File: src/rtl/operand_fetch_ctrl_pkg.sv
// -----------------------------------------------------------------------------
// operand_fetch_ctrl_pkg
// Shared definitions for the operand fetch controller and its pair FIFO.
//   - Geometry of the 16-sector operand memory (sector / word address widths,
//     8-bit linear address, ROM sector index).
//   - Command widths: an 8-bit count where 0 encodes 256, widened to 9 bits.
//   - Controller FSM state encoding.
// No ports (package).
// -----------------------------------------------------------------------------
package operand_fetch_ctrl_pkg;

  localparam int ADDR_W     = 4;   // word address inside a sector
  localparam int SECTOR_W   = 4;   // sector select
  localparam int LIN_ADDR_W = 8;   // {sector, addr} linear pointer
  localparam int ROM_SECTOR = 15;  // read-only sector, read like any other
  localparam int COUNT_W    = 8;   // command pair count as presented
  localparam int PAIRS_W    = 9;   // widened so that 256 pairs is representable

  typedef enum logic [1:0] {
    ST_IDLE  = 2'd0,
    ST_ISSUE = 2'd1,
    ST_DRAIN = 2'd2
  } state_e;

  // A count of zero means a full sweep of 256 pairs.
  function automatic logic [PAIRS_W-1:0] pairs_from_count(input logic [COUNT_W-1:0] c);
    return (c == '0) ? (PAIRS_W'(1) << COUNT_W) : {1'b0, c};
  endfunction

endpackage

File: src/rtl/operand_fetch_ctrl_pair_fifo.sv
// -----------------------------------------------------------------------------
// opf_pair_fifo
// Synchronous FIFO holding fetched word pairs plus their last flag.
// Simultaneous push and pop is supported in every fill state, including full.
// Ports:
//   clock  in   rising-edge clock
//   reset  in   synchronous, active-high; empties the FIFO
//   push   in   write wdata this cycle (caller guarantees room or a same-cycle pop)
//   pop    in   drop the head entry this cycle (caller guarantees not empty)
//   wdata  in   WIDTH-bit entry
//   rdata  out  head entry (valid while empty is low)
//   count  out  current number of stored entries, 0..DEPTH
//   empty  out  no entries stored
// -----------------------------------------------------------------------------
module opf_pair_fifo #(
  parameter int DEPTH = 4,
  parameter int WIDTH = 33
) (
  input  logic                     clock,
  input  logic                     reset,
  input  logic                     push,
  input  logic                     pop,
  input  logic [WIDTH-1:0]         wdata,
  output logic [WIDTH-1:0]         rdata,
  output logic [$clog2(DEPTH):0]   count,
  output logic                     empty
);

  localparam int PTR_W = (DEPTH > 1) ? $clog2(DEPTH) : 1;
  localparam int CNT_W = $clog2(DEPTH) + 1;

  logic [WIDTH-1:0] mem_q [DEPTH];
  logic [PTR_W-1:0] wr_q, rd_q;
  logic [CNT_W-1:0] count_q;

  function automatic logic [PTR_W-1:0] ptr_inc(input logic [PTR_W-1:0] p);
    return (p == PTR_W'(DEPTH - 1)) ? '0 : p + PTR_W'(1);
  endfunction

  // NOTE: storage is deliberately not reset; only the pointers and the count
  // define what is valid, so clearing the array would only cost reset fan-out.
  always_ff @(posedge clock) begin
    if (push) mem_q[wr_q] <= wdata;
  end

  // NOTE: state is updated with non-blocking assignments so every register
  // samples the pre-edge values, independent of statement order.
  always_ff @(posedge clock) begin
    if (reset) begin
      wr_q    <= '0;
      rd_q    <= '0;
      count_q <= '0;
    end else begin
      if (push) wr_q <= ptr_inc(wr_q);
      if (pop)  rd_q <= ptr_inc(rd_q);
      case ({push, pop})
        2'b10:   count_q <= count_q + CNT_W'(1);
        2'b01:   count_q <= count_q - CNT_W'(1);
        default: count_q <= count_q;
      endcase
    end
  end

  assign rdata = mem_q[rd_q];
  assign count = count_q;
  assign empty = (count_q == '0);

endmodule

File: src/rtl/operand_fetch_ctrl.sv
// -----------------------------------------------------------------------------
// operand_fetch_ctrl
// Read-side initiator for the 16-sector operand memory. A start command sweeps
// both read ports over linear address ranges and returns word pairs as a
// valid/ready stream. A credit rule (pairs in flight + pairs buffered must stay
// below FIFO_DEPTH) hides read latency and absorbs backpressure without loss.
// When the FIFO is empty the arriving pair is presented directly (fall-through),
// so the first pair is visible READ_LATENCY+1 cycles after the start cycle.
//
// Optional feature: define OPF_STRIDE_EN to add per-port stride inputs latched
// at start; otherwise each pointer advances by 1 per issue.
//
// Ports:
//   clock, reset                    clock; synchronous active-high reset
//   start                           command strobe, accepted only in IDLE
//   base_1, base_2                  start linear addresses {sector, addr}
//   count                           pairs to fetch, 0 means 256
//   stride_1, stride_2              (OPF_STRIDE_EN only) pointer step mod 256
//   read_add_x, read_sector_selector_x   memory address / sector per port
//   read_data_x                     memory read data, READ_LATENCY after address
//   out_data_1, out_data_2          fetched pair
//   out_valid, out_ready, out_last  output stream handshake, last pair flag
//   busy                            command in progress until last pair consumed
//   done                            one-cycle pulse after the last handshake
// -----------------------------------------------------------------------------
module operand_fetch_ctrl
  import operand_fetch_ctrl_pkg::*;
#(
  parameter int READ_LATENCY = 1,
  parameter int FIFO_DEPTH   = 4,
  parameter int DATA_W       = 16
) (
  input  logic                  clock,
  input  logic                  reset,
  input  logic                  start,
  input  logic [LIN_ADDR_W-1:0] base_1,
  input  logic [LIN_ADDR_W-1:0] base_2,
  input  logic [COUNT_W-1:0]    count,
`ifdef OPF_STRIDE_EN
  input  logic [LIN_ADDR_W-1:0] stride_1,
  input  logic [LIN_ADDR_W-1:0] stride_2,
`endif
  output logic [ADDR_W-1:0]     read_add_1,
  output logic [ADDR_W-1:0]     read_add_2,
  output logic [SECTOR_W-1:0]   read_sector_selector_1,
  output logic [SECTOR_W-1:0]   read_sector_selector_2,
  input  logic [DATA_W-1:0]     read_data_1,
  input  logic [DATA_W-1:0]     read_data_2,
  output logic [DATA_W-1:0]     out_data_1,
  output logic [DATA_W-1:0]     out_data_2,
  output logic                  out_valid,
  input  logic                  out_ready,
  output logic                  out_last,
  output logic                  busy,
  output logic                  done
);

  localparam int CNT_W  = $clog2(FIFO_DEPTH) + 1;
  localparam int FIFO_W = 2 * DATA_W + 1;

  state_e                state_q, state_d;
  logic [LIN_ADDR_W-1:0] ptr_1_q, ptr_2_q;
  logic [LIN_ADDR_W-1:0] step_1, step_2;
  logic [PAIRS_W-1:0]    total_q, issued_q;
  logic                  done_q;

  logic                  accept, issue, issue_last;
  logic [CNT_W-1:0]      in_flight, fifo_count;
  logic [CNT_W:0]        credit_used;
  logic                  arr_valid, arr_last;
  logic                  fifo_empty, push, pop, last_hs;
  logic [FIFO_W-1:0]     fifo_rdata;

`ifdef OPF_STRIDE_EN
  logic [LIN_ADDR_W-1:0] stride_1_q, stride_2_q;

  always_ff @(posedge clock) begin
    if (reset) begin
      stride_1_q <= '0;
      stride_2_q <= '0;
    end else if (accept) begin
      stride_1_q <= stride_1;
      stride_2_q <= stride_2;
    end
  end

  assign step_1 = stride_1_q;
  assign step_2 = stride_2_q;
`else
  assign step_1 = LIN_ADDR_W'(1);
  assign step_2 = LIN_ADDR_W'(1);
`endif

  assign accept      = (state_q == ST_IDLE) && start;
  assign credit_used = {1'b0, in_flight} + {1'b0, fifo_count};
  assign issue       = (state_q == ST_ISSUE) && (credit_used < (CNT_W+1)'(FIFO_DEPTH));
  assign issue_last  = (issued_q + PAIRS_W'(1) == total_q);

  // Read-latency pipe: carries only valid/last; the data itself is taken from
  // read_data on the cycle the entry leaves the pipe.
  if (READ_LATENCY == 0) begin : g_no_pipe
    assign arr_valid = issue;
    assign arr_last  = issue && issue_last;
    assign in_flight = '0;
  end else begin : g_pipe
    logic [READ_LATENCY-1:0] vld_q, lst_q;

    always_ff @(posedge clock) begin
      if (reset) begin
        vld_q <= '0;
        lst_q <= '0;
      end else begin
        vld_q[0] <= issue;
        lst_q[0] <= issue && issue_last;
        for (int i = 1; i < READ_LATENCY; i++) begin
          vld_q[i] <= vld_q[i-1];
          lst_q[i] <= lst_q[i-1];
        end
      end
    end

    assign arr_valid = vld_q[READ_LATENCY-1];
    assign arr_last  = lst_q[READ_LATENCY-1];

    // NOTE: every variable written in always_comb gets a default first, so no
    // path can leave it unassigned and infer a latch.
    always_comb begin
      in_flight = '0;
      for (int i = 0; i < READ_LATENCY; i++) in_flight = in_flight + CNT_W'(vld_q[i]);
    end
  end

  // An arriving pair bypasses the FIFO only when the FIFO is empty and the
  // consumer takes it this very cycle; otherwise it is queued behind the head.
  assign push = arr_valid && !(fifo_empty && out_ready);
  assign pop  = !fifo_empty && out_ready;

  opf_pair_fifo #(
    .DEPTH (FIFO_DEPTH),
    .WIDTH (FIFO_W)
  ) u_fifo (
    .clock (clock),
    .reset (reset),
    .push  (push),
    .pop   (pop),
    .wdata ({arr_last, read_data_1, read_data_2}),
    .rdata (fifo_rdata),
    .count (fifo_count),
    .empty (fifo_empty)
  );

  assign out_valid = !fifo_empty || arr_valid;
  assign {out_last, out_data_1, out_data_2} =
      fifo_empty ? {arr_last, read_data_1, read_data_2} : fifo_rdata;
  assign last_hs = out_valid && out_ready && out_last;

  always_comb begin
    state_d = state_q;
    case (state_q)
      ST_IDLE:  if (start) state_d = ST_ISSUE;
      // With zero read latency the last pair can be consumed in its issue cycle.
      ST_ISSUE: if (last_hs)                 state_d = ST_IDLE;
                else if (issue && issue_last) state_d = ST_DRAIN;
      ST_DRAIN: if (last_hs) state_d = ST_IDLE;
      default:  state_d = ST_IDLE;
    endcase
  end

  always_ff @(posedge clock) begin
    if (reset) begin
      state_q  <= ST_IDLE;
      ptr_1_q  <= '0;
      ptr_2_q  <= '0;
      total_q  <= '0;
      issued_q <= '0;
      done_q   <= 1'b0;
    end else begin
      state_q <= state_d;
      done_q  <= last_hs;
      if (accept) begin
        ptr_1_q  <= base_1;
        ptr_2_q  <= base_2;
        total_q  <= pairs_from_count(count);
        issued_q <= '0;
      end else if (issue) begin
        ptr_1_q  <= ptr_1_q + step_1;
        ptr_2_q  <= ptr_2_q + step_2;
        issued_q <= issued_q + PAIRS_W'(1);
      end
    end
  end

  assign read_sector_selector_1 = ptr_1_q[LIN_ADDR_W-1 -: SECTOR_W];
  assign read_sector_selector_2 = ptr_2_q[LIN_ADDR_W-1 -: SECTOR_W];
  assign read_add_1             = ptr_1_q[ADDR_W-1:0];
  assign read_add_2             = ptr_2_q[ADDR_W-1:0];

  assign busy = (state_q != ST_IDLE);
  assign done = done_q;

endmodule

File: config.mk
export PLATFORM = ihp-sg13g2
export DESIGN_NAME = operand_fetch_ctrl
export DESIGN_NICKNAME = d
export VERILOG_FILES = /design/src/rtl/operand_fetch_ctrl_pkg.sv /design/src/rtl/operand_fetch_ctrl_pair_fifo.sv /design/src/rtl/operand_fetch_ctrl.sv
export SDC_FILE = /design/constraint.sdc
export NUM_CORES = 1
export LEC_CHECK = 0
export BUFFER_PORTS_ARGS = -buffer_cell sg13g2_buf_4
export CORE_MARGIN = 22
export CORE_UTILIZATION = 58
export CTS_CLUSTER_SIZE = 6
export DETAILED_ROUTE_END_ITERATION = 8
export HOLD_SLACK_MARGIN = 0.15
export PLACE_DENSITY = 0.82
export SKIP_CTS_REPAIR_TIMING = 1
export SLEW_MARGIN = 40
export SYNTH_ARGS = -nofsm -noshare
export SYNTH_HDL_FRONTEND = slang
export SYNTH_SLANG_ARGS = --single-unit
File: constraint.sdc
create_clock -name clock -period 1.5 [get_ports clock]
set_input_delay 0.075 -clock clock [delete_from_list [all_inputs] [get_ports clock]]
set_output_delay 0.075 -clock clock [all_outputs]
set_load 0.1 [all_outputs]
==> results of run 1 <==
==> logic make-up after synthesis <==
family                    synth area share
AOI/OAI and AO/OA                  0.01959
xor gates and xnor gates           0.03207
buffers and inverters              0.03608
DFF                                 0.5567
muxes                               0.2707
other                            0.0004582
and+or+nand+nor                    0.08442
==> flip-flops by register name, summed over array words and instances, names as in the netlist, named ones only <==
register	flops
u_fifo.mem_q	132
issued_q	9
total_q	9
ptr_1_q	8
ptr_2_q	8
u_fifo.count	3
state_q	2
u_fifo.rd_q	2
u_fifo.wr_q	2
arr_last	1
arr_valid	1
done	1
==> cell usage after synthesis, types with 5 or more instances <==
cell and count:
mux2_1 167, nand2_1 38, mux4_1 33, a21oi_1 14, dfrbpq_1 180, nor2b_1 5, nor3_1 16, nor2_1 43
buf_2 12, buf_4 7, o21ai_1 13, inv_1 5, xor2_1 16, nand2b_1 5, buf_1 27, nand4_1 5
xnor2_1 19, nand3_1 9
==> where the power goes <==
group	total (W)	switching, W	internal (W)
Sequential	0.00763	0.000253	0.00737
Combinational	0.00247	0.00123	0.00124
Clock	0.00474	0.00155	0.00319
==> cell type report <==
class,instances,area (µm²)
clock buffer,49,1504
clock inverter,12,65.32
fill,893,5238
inverter,5,27.22
multi-input combinational,416,6443
sequential,180,8825
tie,180,1306
timing repair buffer,235,3429
==> worst paths after layout <==
kind                                      start        endpoint  cells past startpoint
worst max-delay path            u_fifo.count[1]  out_data_1[10]                      5
worst min-delay path                      reset      total_q[5]                      3
worst max register to register       state_q[0]      total_q[8]                      6
worst min register to register       total_q[5]      total_q[5]                      2
==> through the flow <==
step	cell area, µm²	std cells
floorplan	17140	831
global placement	18680	947
detailed placement	18680	947
CTS	20250	1008
global route	21600	1077
finish	21600	1077
==> worst register-to-register path, stage by stage, from the launching register on <==
cell and delay [ns]:
dfrbpq_1 0.19, nor2_1 0.14, and2_1 0.23, buf_1 0.17, nand3_1 0.08, dlygate4sd3_1 0.39
a21oi_1 0.08
==> metal layers <==
layer | GRT usage | vias up
Metal1 | - | 3170
Metal2 | 0.2351 | 2789
Metal3 | 0.1270 | 71
Metal4 | 0 | 0
Metal5 | 0 | -
==> parameters.txt, run 1 <==
Parameter                              Value

Power and ir drop
  Power after layout    0.01484 W
  Worst VDD drop    15.10 mV
  Leakage power    535.0 nW
  Ratio of total power to cell area    686.8 nW/µm²

Die
  Starting density of the core    0.5902
  Area of the core    26840 µm²
  Row cnt    43
  Die Ht    209.3 µm
  Area of the die    43790 µm²
  Tapcells    0
  Die boundary width    209.3 µm
  # IOs    112

CTS
  Clock-pin slew reported for the worst setup and hold paths after clock tree synthesis    0.03 ns
  TritonCTS Buffers    49
  Clock latency on the worst-skew pair    0.37 ns
  Worst-case clock buffer depth    3
  Clock Sinks    180
  Cell chosen for the clock root    buf_8
  CTS H-tree depth    5
  Clock tree from TritonCTS    done

Routing
  Routed length on Metal2    17860 µm
  Total iterations of the first detailed-routing run    4
  Count of vias placed by the detailed router    6030
  Metal4 layer wire length in the routed design    354 µm
  Average wire length per cell after detail routing    27.93 µm
  Drt initial violations    256
  Via density per instance    5.599
  Count of nets left with antenna violations after detail routing    0
  Uppermost layer routed    Metal4
  Metal3 WL post-DR    11860 µm
  Drc violations    0
  Wirelength, routed    30080 µm

Critical path
  Buffers and inverters on the worst path    3
  Worst-path fanout max    8
  Data required, critical path    1.42 ns
  Type of origin of the critical path    register
  Critical path cell sequence    or3_2, buf_8, buf_1, mux2_1, buf_8
  Critical path's top delay family    buffers and inverters
  Slowest Stage Delay on Critical Path    0.22 ns
  Critical Path Slowest Stage Cell    dfrbpq_2
  Most frequent cell on the critical path    buf_8
  Worst reg-to-reg setup slack    0.09 ns
  Data arrival, critical path    1.36 ns
  Type of destination of the critical path    primary output
  Start-to-end type of the worst setup path    reg2out

Timing
  Slew margin rel.    0.8857
  Minimum hold slack    0.2254 ns
  Worst Setup Slack, final    0.06924 ns
  F_max    698.9 MHz
  Post-route fraction of the period consumed by the critical path    0.9538
  Worst clock skew    0.006456 ns
  Worst-margin pin slew    0.2866 ns
  Number of hold violations in the final report    0
  Setup violation total in the final timing report    0
  Pins over their fanout limit    1
  Max Slew Vio Count    0
  Shortest clock period the worst path allows after layout    1.431 ns
  Setup_tns    0 ns

Final layout
  Most frequent cells in the layout    tiehi (180), dfrbpq_1 (176), mux2_1 (167)
  Share of cells above drive strength 1    0.1885
  Share of the core filled with cells    0.8048
  Number of antenna cells inserted    0
  Relative area change from synthesis to final layout    36.37%
  Total Nets Final    1127
  Commonest non-fill, non-tap cell in the layout    tiehi

Outcome
  Violated checks    fanout limit
  Run status    complete, but fails checks

GRT
  Maximum number of pins on one net before global-route repair    17
  Via count of the first global-routing pass    6310
  Global-route total usage across every layer    0.08740
  Global-route wire length before repair    44520 µm
  Total congestion overflow    0
  Number of antenna violations at the first check in global routing    0

Place
  Number of I/O port buffers    111
  Placer's final routability congestion estimate    0.5273
  HPWL after DPL    21420 µm
  Post-Place Setup Slack    0.1388 ns

Hold path
  Worst hold path type    in2reg

Synth
  Flops & latches, synth    180
  Post-synthesis instance area    15840 µm²
  Syn. warnings    1
  Synth Instances    652
  Leading cell types by total area after synthesis    dfrbpq_1 (56%), mux2_1 (19%), mux4_1 (7.9%)
  Sequential share of the synthesized area    0.5567
  Most frequently used flop master after synthesis    dfrbpq_1
  Fraction of synthesized cell area taken by the top area cell type    0.5567
  Average size of a mapped cell    24.29 µm²
  Synth unique cells    35
  Library cell with the largest summed area after synthesis    dfrbpq_1

Flow run
  Maximum Capacitance Violations    0
(Power assumes the default switching activity.)
==> inputs of run 2 (changes only) <==
--- a/config.mk
+++ b/config.mk
@@ -6,12 +6,13 @@
 export NUM_CORES = 1
 export LEC_CHECK = 0
 export BUFFER_PORTS_ARGS = -buffer_cell sg13g2_buf_4
+export CAP_MARGIN = 0
 export CORE_MARGIN = 22
 export CORE_UTILIZATION = 58
 export CTS_CLUSTER_SIZE = 6
 export DETAILED_ROUTE_END_ITERATION = 8
 export HOLD_SLACK_MARGIN = 0.15
-export PLACE_DENSITY = 0.82
+export PLACE_DENSITY = 0.91
 export SKIP_CTS_REPAIR_TIMING = 1
 export SLEW_MARGIN = 40
 export SYNTH_ARGS = -nofsm -noshare
==> run 2 against run 1 <==
The flow still finishes with violations (fanout limit). Clock power about the same. Hold slack improved by 0.037 ns. Combinational power is essentially flat. Critical path depth increased by 3. Via count up 1.6%. Count of clock-buffer cells in the layout unchanged. Power rose by 0.24%. Routed wire length rose by 4.0%. Register-to-register slack got worse by 0.08 ns. First-iteration DRC count rose by 38%. Sequential power hardly changed. Largest cell class unchanged.
==> parameters.txt, run 2 (same netlist as run 1, synthesis figures left out) <==
Parameter                              Value

Die
  Die boundary width    209.3 µm (unchanged)
  # IOs    112 (unchanged)
  Area of the core    26840 µm² (unchanged)
  Area of the die    43790 µm² (unchanged)
  Die Ht    209.3 µm (unchanged)
  Tapcells    0 (unchanged)
  Starting density of the core    0.5902 (unchanged)
  Row cnt    43 (unchanged)

Critical path
  Critical Path Slowest Stage Cell    dlygate4sd3_1 (was dfrbpq_2)
  Type of origin of the critical path    register (unchanged)
  Data arrival, critical path    1.74 ns (was 1.36 ns)
  Worst-path fanout max    6 (was 8)
  Start-to-end type of the worst setup path    reg2reg (was reg2out)
  Data required, critical path    1.75 ns (was 1.42 ns)
  Most frequent cell on the critical path    buf_1 (was buf_8)
  Critical path cell sequence    buf_2, buf_1, buf_1, or3_2, xnor2_1, nor2_1, nor3_1, dlygate4sd3_1 (was or3_2, buf_8, buf_1, mux2_1, buf_8)
  Type of destination of the critical path    register (was primary output)
  Slowest Stage Delay on Critical Path    0.40 ns (was 0.22 ns)

Final layout
  Total Nets Final    1134 (was 1127)
  Filler Cell Count    863 (was 893)
  Share of cells above drive strength 1    0.1919 (was 0.1885)
  Register with the most flip-flops    u_fifo.mem_q (unchanged)
  Area of all placed cells without fillers    21680 µm² (was 21600 µm²)
  Commonest non-fill, non-tap cell in the layout    tiehi (unchanged)
  Number of flip-flops under the largest register name    132 (unchanged)
  Leading registers by flop count    u_fifo.mem_q: 132 flops, issued_q: 9 flops, total_q: 9 flops (unchanged)
  Relative area change from synthesis to final layout    36.90% (was 36.37%)
  Most frequent cells in the layout    tiehi (180), dfrbpq_1 (175), mux2_1 (166) (was tiehi (180), dfrbpq_1 (176), mux2_1 (167))
  Number of antenna cells inserted    0 (unchanged)

Routing
  Wirelength, routed    31280 µm (was 30080 µm)
  Average wire length per cell after detail routing    28.86 µm (was 27.93 µm)
  Drc violations    0 (unchanged)
  Drt initial violations    353 (was 256)
  Count of vias placed by the detailed router    6124 (was 6030)
  Count of nets left with antenna violations after detail routing    0 (unchanged)
  Via density per instance    5.649 (was 5.599)
  Total iterations of the first detailed-routing run    4 (unchanged)

Outcome
  Violated checks    fanout limit (unchanged)
  Run status    complete, but fails checks (unchanged)

CTS
  CTS H-tree depth    5 (unchanged)
  Clock latency on the worst-skew pair    0.37 ns (about the same)
  Clock-pin slew reported for the worst setup and hold paths after clock tree synthesis    0.03 ns (about the same)
  Cell chosen for the clock root    buf_8 (unchanged)
  Clock Sinks    180 (unchanged)
  TritonCTS Buffers    49 (unchanged)
  Worst-case clock buffer depth    3 (unchanged)
  Clock tree from TritonCTS    done (unchanged)

Timing
  Setup_tns    0 ns (unchanged)
  Worst clock skew    0.006266 ns (was 0.006456 ns)
  Worst-margin pin slew    0.3698 ns (was 0.2866 ns)
  Slew margin rel.    0.8525 (was 0.8857)
  Pins over their fanout limit    1 (unchanged)
  Setup violation total in the final timing report    0 (unchanged)
  Shortest clock period the worst path allows after layout    1.493 ns (was 1.431 ns)
  Worst Setup Slack, final    0.007236 ns (was 0.06924 ns)
  Post-route fraction of the period consumed by the critical path    0.9952 (was 0.9538)
  Number of hold violations in the final report    0 (unchanged)
  F_max    669.9 MHz (was 698.9 MHz)
  RSZ-0062 raised after global routing    yes
  Max Slew Vio Count    0 (unchanged)

Power and ir drop
  Worst VDD drop    12.62 mV (was 15.10 mV)
  Switching part of the total power    0.2070 (was 0.2045)
  Internal Power    0.01179 W (was 0.01180 W)
  Portion of total power attributed to sequential cells    0.514 (about the same)
  Power after layout    0.01487 W (was 0.01484 W)
  Leakage power    537.6 nW (was 535.0 nW)
  Share of total power in combinational logic    0.166 (about the same)
  Ratio of total power to cell area    685.8 nW/µm² (was 686.8 nW/µm²)
  Psw    0.003078 W (was 0.003034 W)
  Power share of the clock group    0.320 (about the same)

GRT
  Global-route wire length before repair    43190 µm (was 44520 µm)
  Global-route total usage across every layer    0.08474 (was 0.08740)
  Maximum number of pins on one net before global-route repair    17 (unchanged)
  Number of antenna violations at the first check in global routing    0 (unchanged)
  Via count of the first global-routing pass    6176 (was 6310)
  Total congestion overflow    0 (unchanged)

Place
  Number of I/O port buffers    111 (unchanged)
  HPWL after DPL    20590 µm (was 21420 µm)
  Post-Place Setup Slack    0.1284 ns (was 0.1388 ns)
  Cell area reported after detailed placement    18790 µm² (was 18680 µm²)
  Placer's final routability congestion estimate    0.5338 (was 0.5273)

Hold path
  Worst hold path type    in2reg (unchanged)

Flow run
  Maximum Capacitance Violations    0 (unchanged)
[run 2: changes by cell type in the layout (fill, tap and decap cells not counted), moves of 2 or more]
cell	change
buf_1	+3
buf_2	-3
buf_4	+8
buf_8	-2
[run 2: stage by stage]
step / hold WS [ns] / instances / utilization
after floorplan: 0.1808 / 831 / -
after global placement: 0.2496 / 949 / 0.7000
after CTS: -0.1339 / 1010 / 0.7585
final: 0.2620 / 1084 / 0.8079
after global routing: 0.2505 / 1084 / 0.8079
after detailed placement: 0.2543 / 949 / 0.7000
[run 2: power by group through the flow]
stage	combinational [W]	sequential [W]	clock, W
6_report	0.00246	0.00765	0.00476
5_1_grt	0.00260	0.00769	0.00502
3_5_place_dp	0.00221	0.00769	0
2_1_floorplan	0.00158	0.00773	0
4_1_cts	0.00224	0.00763	0.00477
3_3_place_gp	0.00218	0.00766	0
[run 2: critical path, delay by kind of cell (launching register included)]
| family | cells | cell delay [ns] |
|---|---|---|
| DFF | 1 | 0.19 |
| buffers and inverters | 4 | 0.70 |
| and+or+nand+nor | 3 | 0.40 |
| xor gates and xnor gates | 1 | 0.09 |
[run 2: metal layers]
layer	GRT usage	vias up	routed length [µm]
Metal3	0.1253	121	12130
Metal5	0	-	5
Metal2	0.2245	2813	18320
Metal1	-	3188	-
Metal4	0.0006037	2	826
[run 2: cell type report]
type,instances,area [µm²],area share
repair buffers,242,3509,0.1618
inverters,5,27.22,0.001255
tie cells,180,1306,0.06025
flip-flops and latches,180,8827,0.4071
multi-input cells,416,6445,0.2972
clock inverters,12,65.32,0.003012
clock buffers,49,1504,0.06937
[run 2: path summary, 6_finish.rpt]
check | startpoint | to | slack, ns | depth (start not counted)
min reg2reg | total_q[3] | total_q[3] | 0.31 | 2
min | count[0] | total_q[0] | 0.26 | 4
max reg2reg | u_fifo.count[2] | ptr_2_q[0] | 0.007 | 8
max | u_fifo.count[2] | ptr_2_q[0] | 0.007 | 8
==> inputs of run 3 (changes only) <==
--- a/config.mk
+++ b/config.mk
@@ -7,7 +7,6 @@
 export LEC_CHECK = 0
 export BUFFER_PORTS_ARGS = -buffer_cell sg13g2_buf_4
 export CAP_MARGIN = 0
-export CORE_MARGIN = 22
 export CORE_UTILIZATION = 58
 export CTS_CLUSTER_SIZE = 6
 export DETAILED_ROUTE_END_ITERATION = 8
==> run 3 against run 2 <==
The run still ends with fanout limit unresolved. Sequential share of layout area shrank 0.076 points. Clock power is essentially flat. First-iteration DRC count shrank 22%. Sequential power is essentially flat. Critical path depth shrank 1.
==> parameters.txt, run 3 (same netlist as run 1, synthesis figures left out) <==
Parameter                              Value

CTS
  Clock Sinks    180 (unchanged)
  Clock latency on the worst-skew pair    0.37 ns (about the same)
  Worst-case clock buffer depth    3 (unchanged)
  Clock-pin slew reported for the worst setup and hold paths after clock tree synthesis    0.03 ns (about the same)
  TritonCTS Buffers    49 (unchanged)
  Clock tree from TritonCTS    done (unchanged)
  Cell chosen for the clock root    buf_8 (unchanged)
  CTS H-tree depth    5 (unchanged)

Die
  Starting density of the core    0.5919 (was 0.5902)
  Tapcells    0 (unchanged)
  Area of the core    26760 µm² (was 26840 µm²)
  Die boundary width    200.3 µm (was 209.3 µm)
  # IOs    112 (unchanged)
  Row cnt    43 (unchanged)
  Area of the die    40100 µm² (was 43790 µm²)
  Die Ht    200.3 µm (was 209.3 µm)

Critical path
  Worst-path fanout max    8 (was 6)
  End of the worst register-to-register path    u_fifo.mem_q[1][22] (was ptr_2_q[0])
  Launching instance or port of the critical path    u_fifo.count[0] (was u_fifo.count[2])
  Worst reg-to-reg setup slack    0.04 ns (was 0.007 ns)
  Data arrival, critical path    1.71 ns (was 1.74 ns)
  Type of origin of the critical path    register (unchanged)
  Type of destination of the critical path    register (unchanged)
  Data required, critical path    1.75 ns (about the same)
  RR Startpoint    u_fifo.count[0] (was u_fifo.count[2])
  Length in cells of the worst reg-to-reg path    7 (was 8)
  Start-to-end type of the worst setup path    reg2reg (unchanged)

Timing
  Worst clock skew    0.003979 ns (was 0.006266 ns)
  Max Slew Vio Count    0 (unchanged)
  F_max    684.5 MHz (was 669.9 MHz)
  Slew margin rel.    0.8692 (was 0.8525)
  Setup_tns    0 ns (unchanged)
  Shortest clock period the worst path allows after layout    1.461 ns (was 1.493 ns)
  Number of hold violations in the final report    0 (unchanged)
  Setup violation total in the final timing report    0 (unchanged)
  Post-route fraction of the period consumed by the critical path    0.9740 (was 0.9952)
  RSZ-0062 raised after global routing    yes (unchanged)
  Pins over their fanout limit    1 (unchanged)
  Worst-margin pin slew    0.3281 ns (was 0.3698 ns)

Power and ir drop
  Worst VDD drop    6.400 mV (was 12.62 mV)
  Ratio of total power to cell area    686.2 nW/µm² (was 685.8 nW/µm²)
  Leakage power    531.9 nW (was 537.6 nW)

Final layout
  Most frequent cells in the layout    tiehi (180), dfrbpq_1 (176), mux2_1 (167) (was tiehi (180), dfrbpq_1 (175), mux2_1 (166))
  Number of antenna cells inserted    0 (unchanged)
  Total Nets Final    1130 (was 1134)
  Share of cells above drive strength 1    0.1944 (was 0.1919)
  Number of flip-flops under the largest register name    132 (unchanged)
  Relative area change from synthesis to final layout    37.12% (was 36.90%)
  Area of all placed cells without fillers    21720 µm² (was 21680 µm²)
  Leading registers by flop count    u_fifo.mem_q: 132 flops, issued_q: 9 flops, total_q: 9 flops (unchanged)
  Commonest non-fill, non-tap cell in the layout    tiehi (unchanged)
  Register with the most flip-flops    u_fifo.mem_q (unchanged)

Hold path
  Worst Hold Path Cells    3 (was 4)
  Worst hold path type    in2reg (unchanged)
  Worst Hold Launch    reset (was count[0])
  Endpoint, Worst Hold    total_q[7] (was total_q[0])

Routing
  Metal4 layer wire length in the routed design    824 µm (was 826 µm)
  Count of vias placed by the detailed router    6131 (was 6124)
  Wirelength, routed    30470 µm (was 31280 µm)
  Via density per instance    5.677 (was 5.649)
  Total iterations of the first detailed-routing run    4 (unchanged)
  Drc violations    0 (unchanged)
  Average wire length per cell after detail routing    28.21 µm (was 28.86 µm)
  Count of nets left with antenna violations after detail routing    0 (unchanged)
  Metal3 WL post-DR    11670 µm (was 12130 µm)
  Drt initial violations    276 (was 353)
  Routed length on Metal2    17980 µm (was 18320 µm)
  Uppermost layer routed    Metal4 (was Metal5)

GRT
  Via count of the first global-routing pass    6142 (was 6176)
  Total congestion overflow    0 (unchanged)
  Global-route total usage across every layer    0.09279 (was 0.08474)
  Global-route wire length before repair    42620 µm (was 43190 µm)
  Number of antenna violations at the first check in global routing    0 (unchanged)
  Maximum number of pins on one net before global-route repair    17 (unchanged)

Flow run
  Maximum Capacitance Violations    0 (unchanged)

Place
  HPWL after DPL    20080 µm (was 20590 µm)
  Number of I/O port buffers    111 (unchanged)
  Placer's final routability congestion estimate    0.4886 (was 0.5338)
  Cell area reported after detailed placement    18690 µm² (was 18790 µm²)

Outcome
  Run status    complete, but fails checks (unchanged)
  Violated checks    fanout limit (unchanged)
run 3: final cells by class:
class                           instances  area [µm²]
Clock inverter                         12       65.32
Multi-Input combinational cell        416        6447
Sequential cell                       180        8825
Fill cell                             857        5040
Inverter                                5       27.22
Timing Repair Buffer                  238        3545
Tie cell                              180        1306
Clock buffer                           49        1504
run 3: stage by stage:
| stage | power (W) | utilization | cells | worst slack, ns | hold slack, ns |
|---|---|---|---|---|---|
| 2_1_floorplan | 0.009313 | - | 831 | 0.02120 | 0.1808 |
| 5_1_grt | 0.01532 | 0.8116 | 1080 | -0.03275 | 0.2247 |
| 3_5_place_dp | 0.009869 | 0.6986 | 951 | 0.1189 | 0.2265 |
| 3_3_place_gp | 0.009813 | 0.6986 | 951 | 0.1633 | 0.2198 |
| 4_1_cts | 0.01462 | 0.7572 | 1012 | -0.2131 | -0.1600 |
| 6_report | 0.01490 | 0.8116 | 1080 | 0.03905 | 0.2281 |
run 3: worst max-delay path, stage by stage, from the launching register on:
cell      delay, ns
dfrbpq_2       0.21
buf_1          0.10
nor3_2         0.07
a21oi_2        0.13
and2_1         0.15
nor2b_1        0.16
buf_1          0.28
mux2_1         0.24
run 3: worst max-delay path by stage:
stage | end | slack, ns
after floorplan | ptr_1_q[7] | 0.02
after global placement | u_fifo.mem_q[1][26] | 0.16
after detailed placement | u_fifo.mem_q[3][18] | 0.12
after CTS | out_data_2[13] | -0.21
after global routing | u_fifo.mem_q[3][25] | -0.03
final | u_fifo.mem_q[1][22] | 0.04
run 3: metal layers:
metal   global-route usage  vias up
Metal2              0.2424     2818
Metal1                   -     3170
Metal5                   0        -
Metal3              0.1393      143
Metal4                   0        0
run 3: power breakdown:
group / total, W / internal (W) / switching, W
combinational: 0.00251 / 0.00128 / 0.00124
clock: 0.00476 / 0.00319 / 0.00157
sequential: 0.00763 / 0.00737 / 0.000257
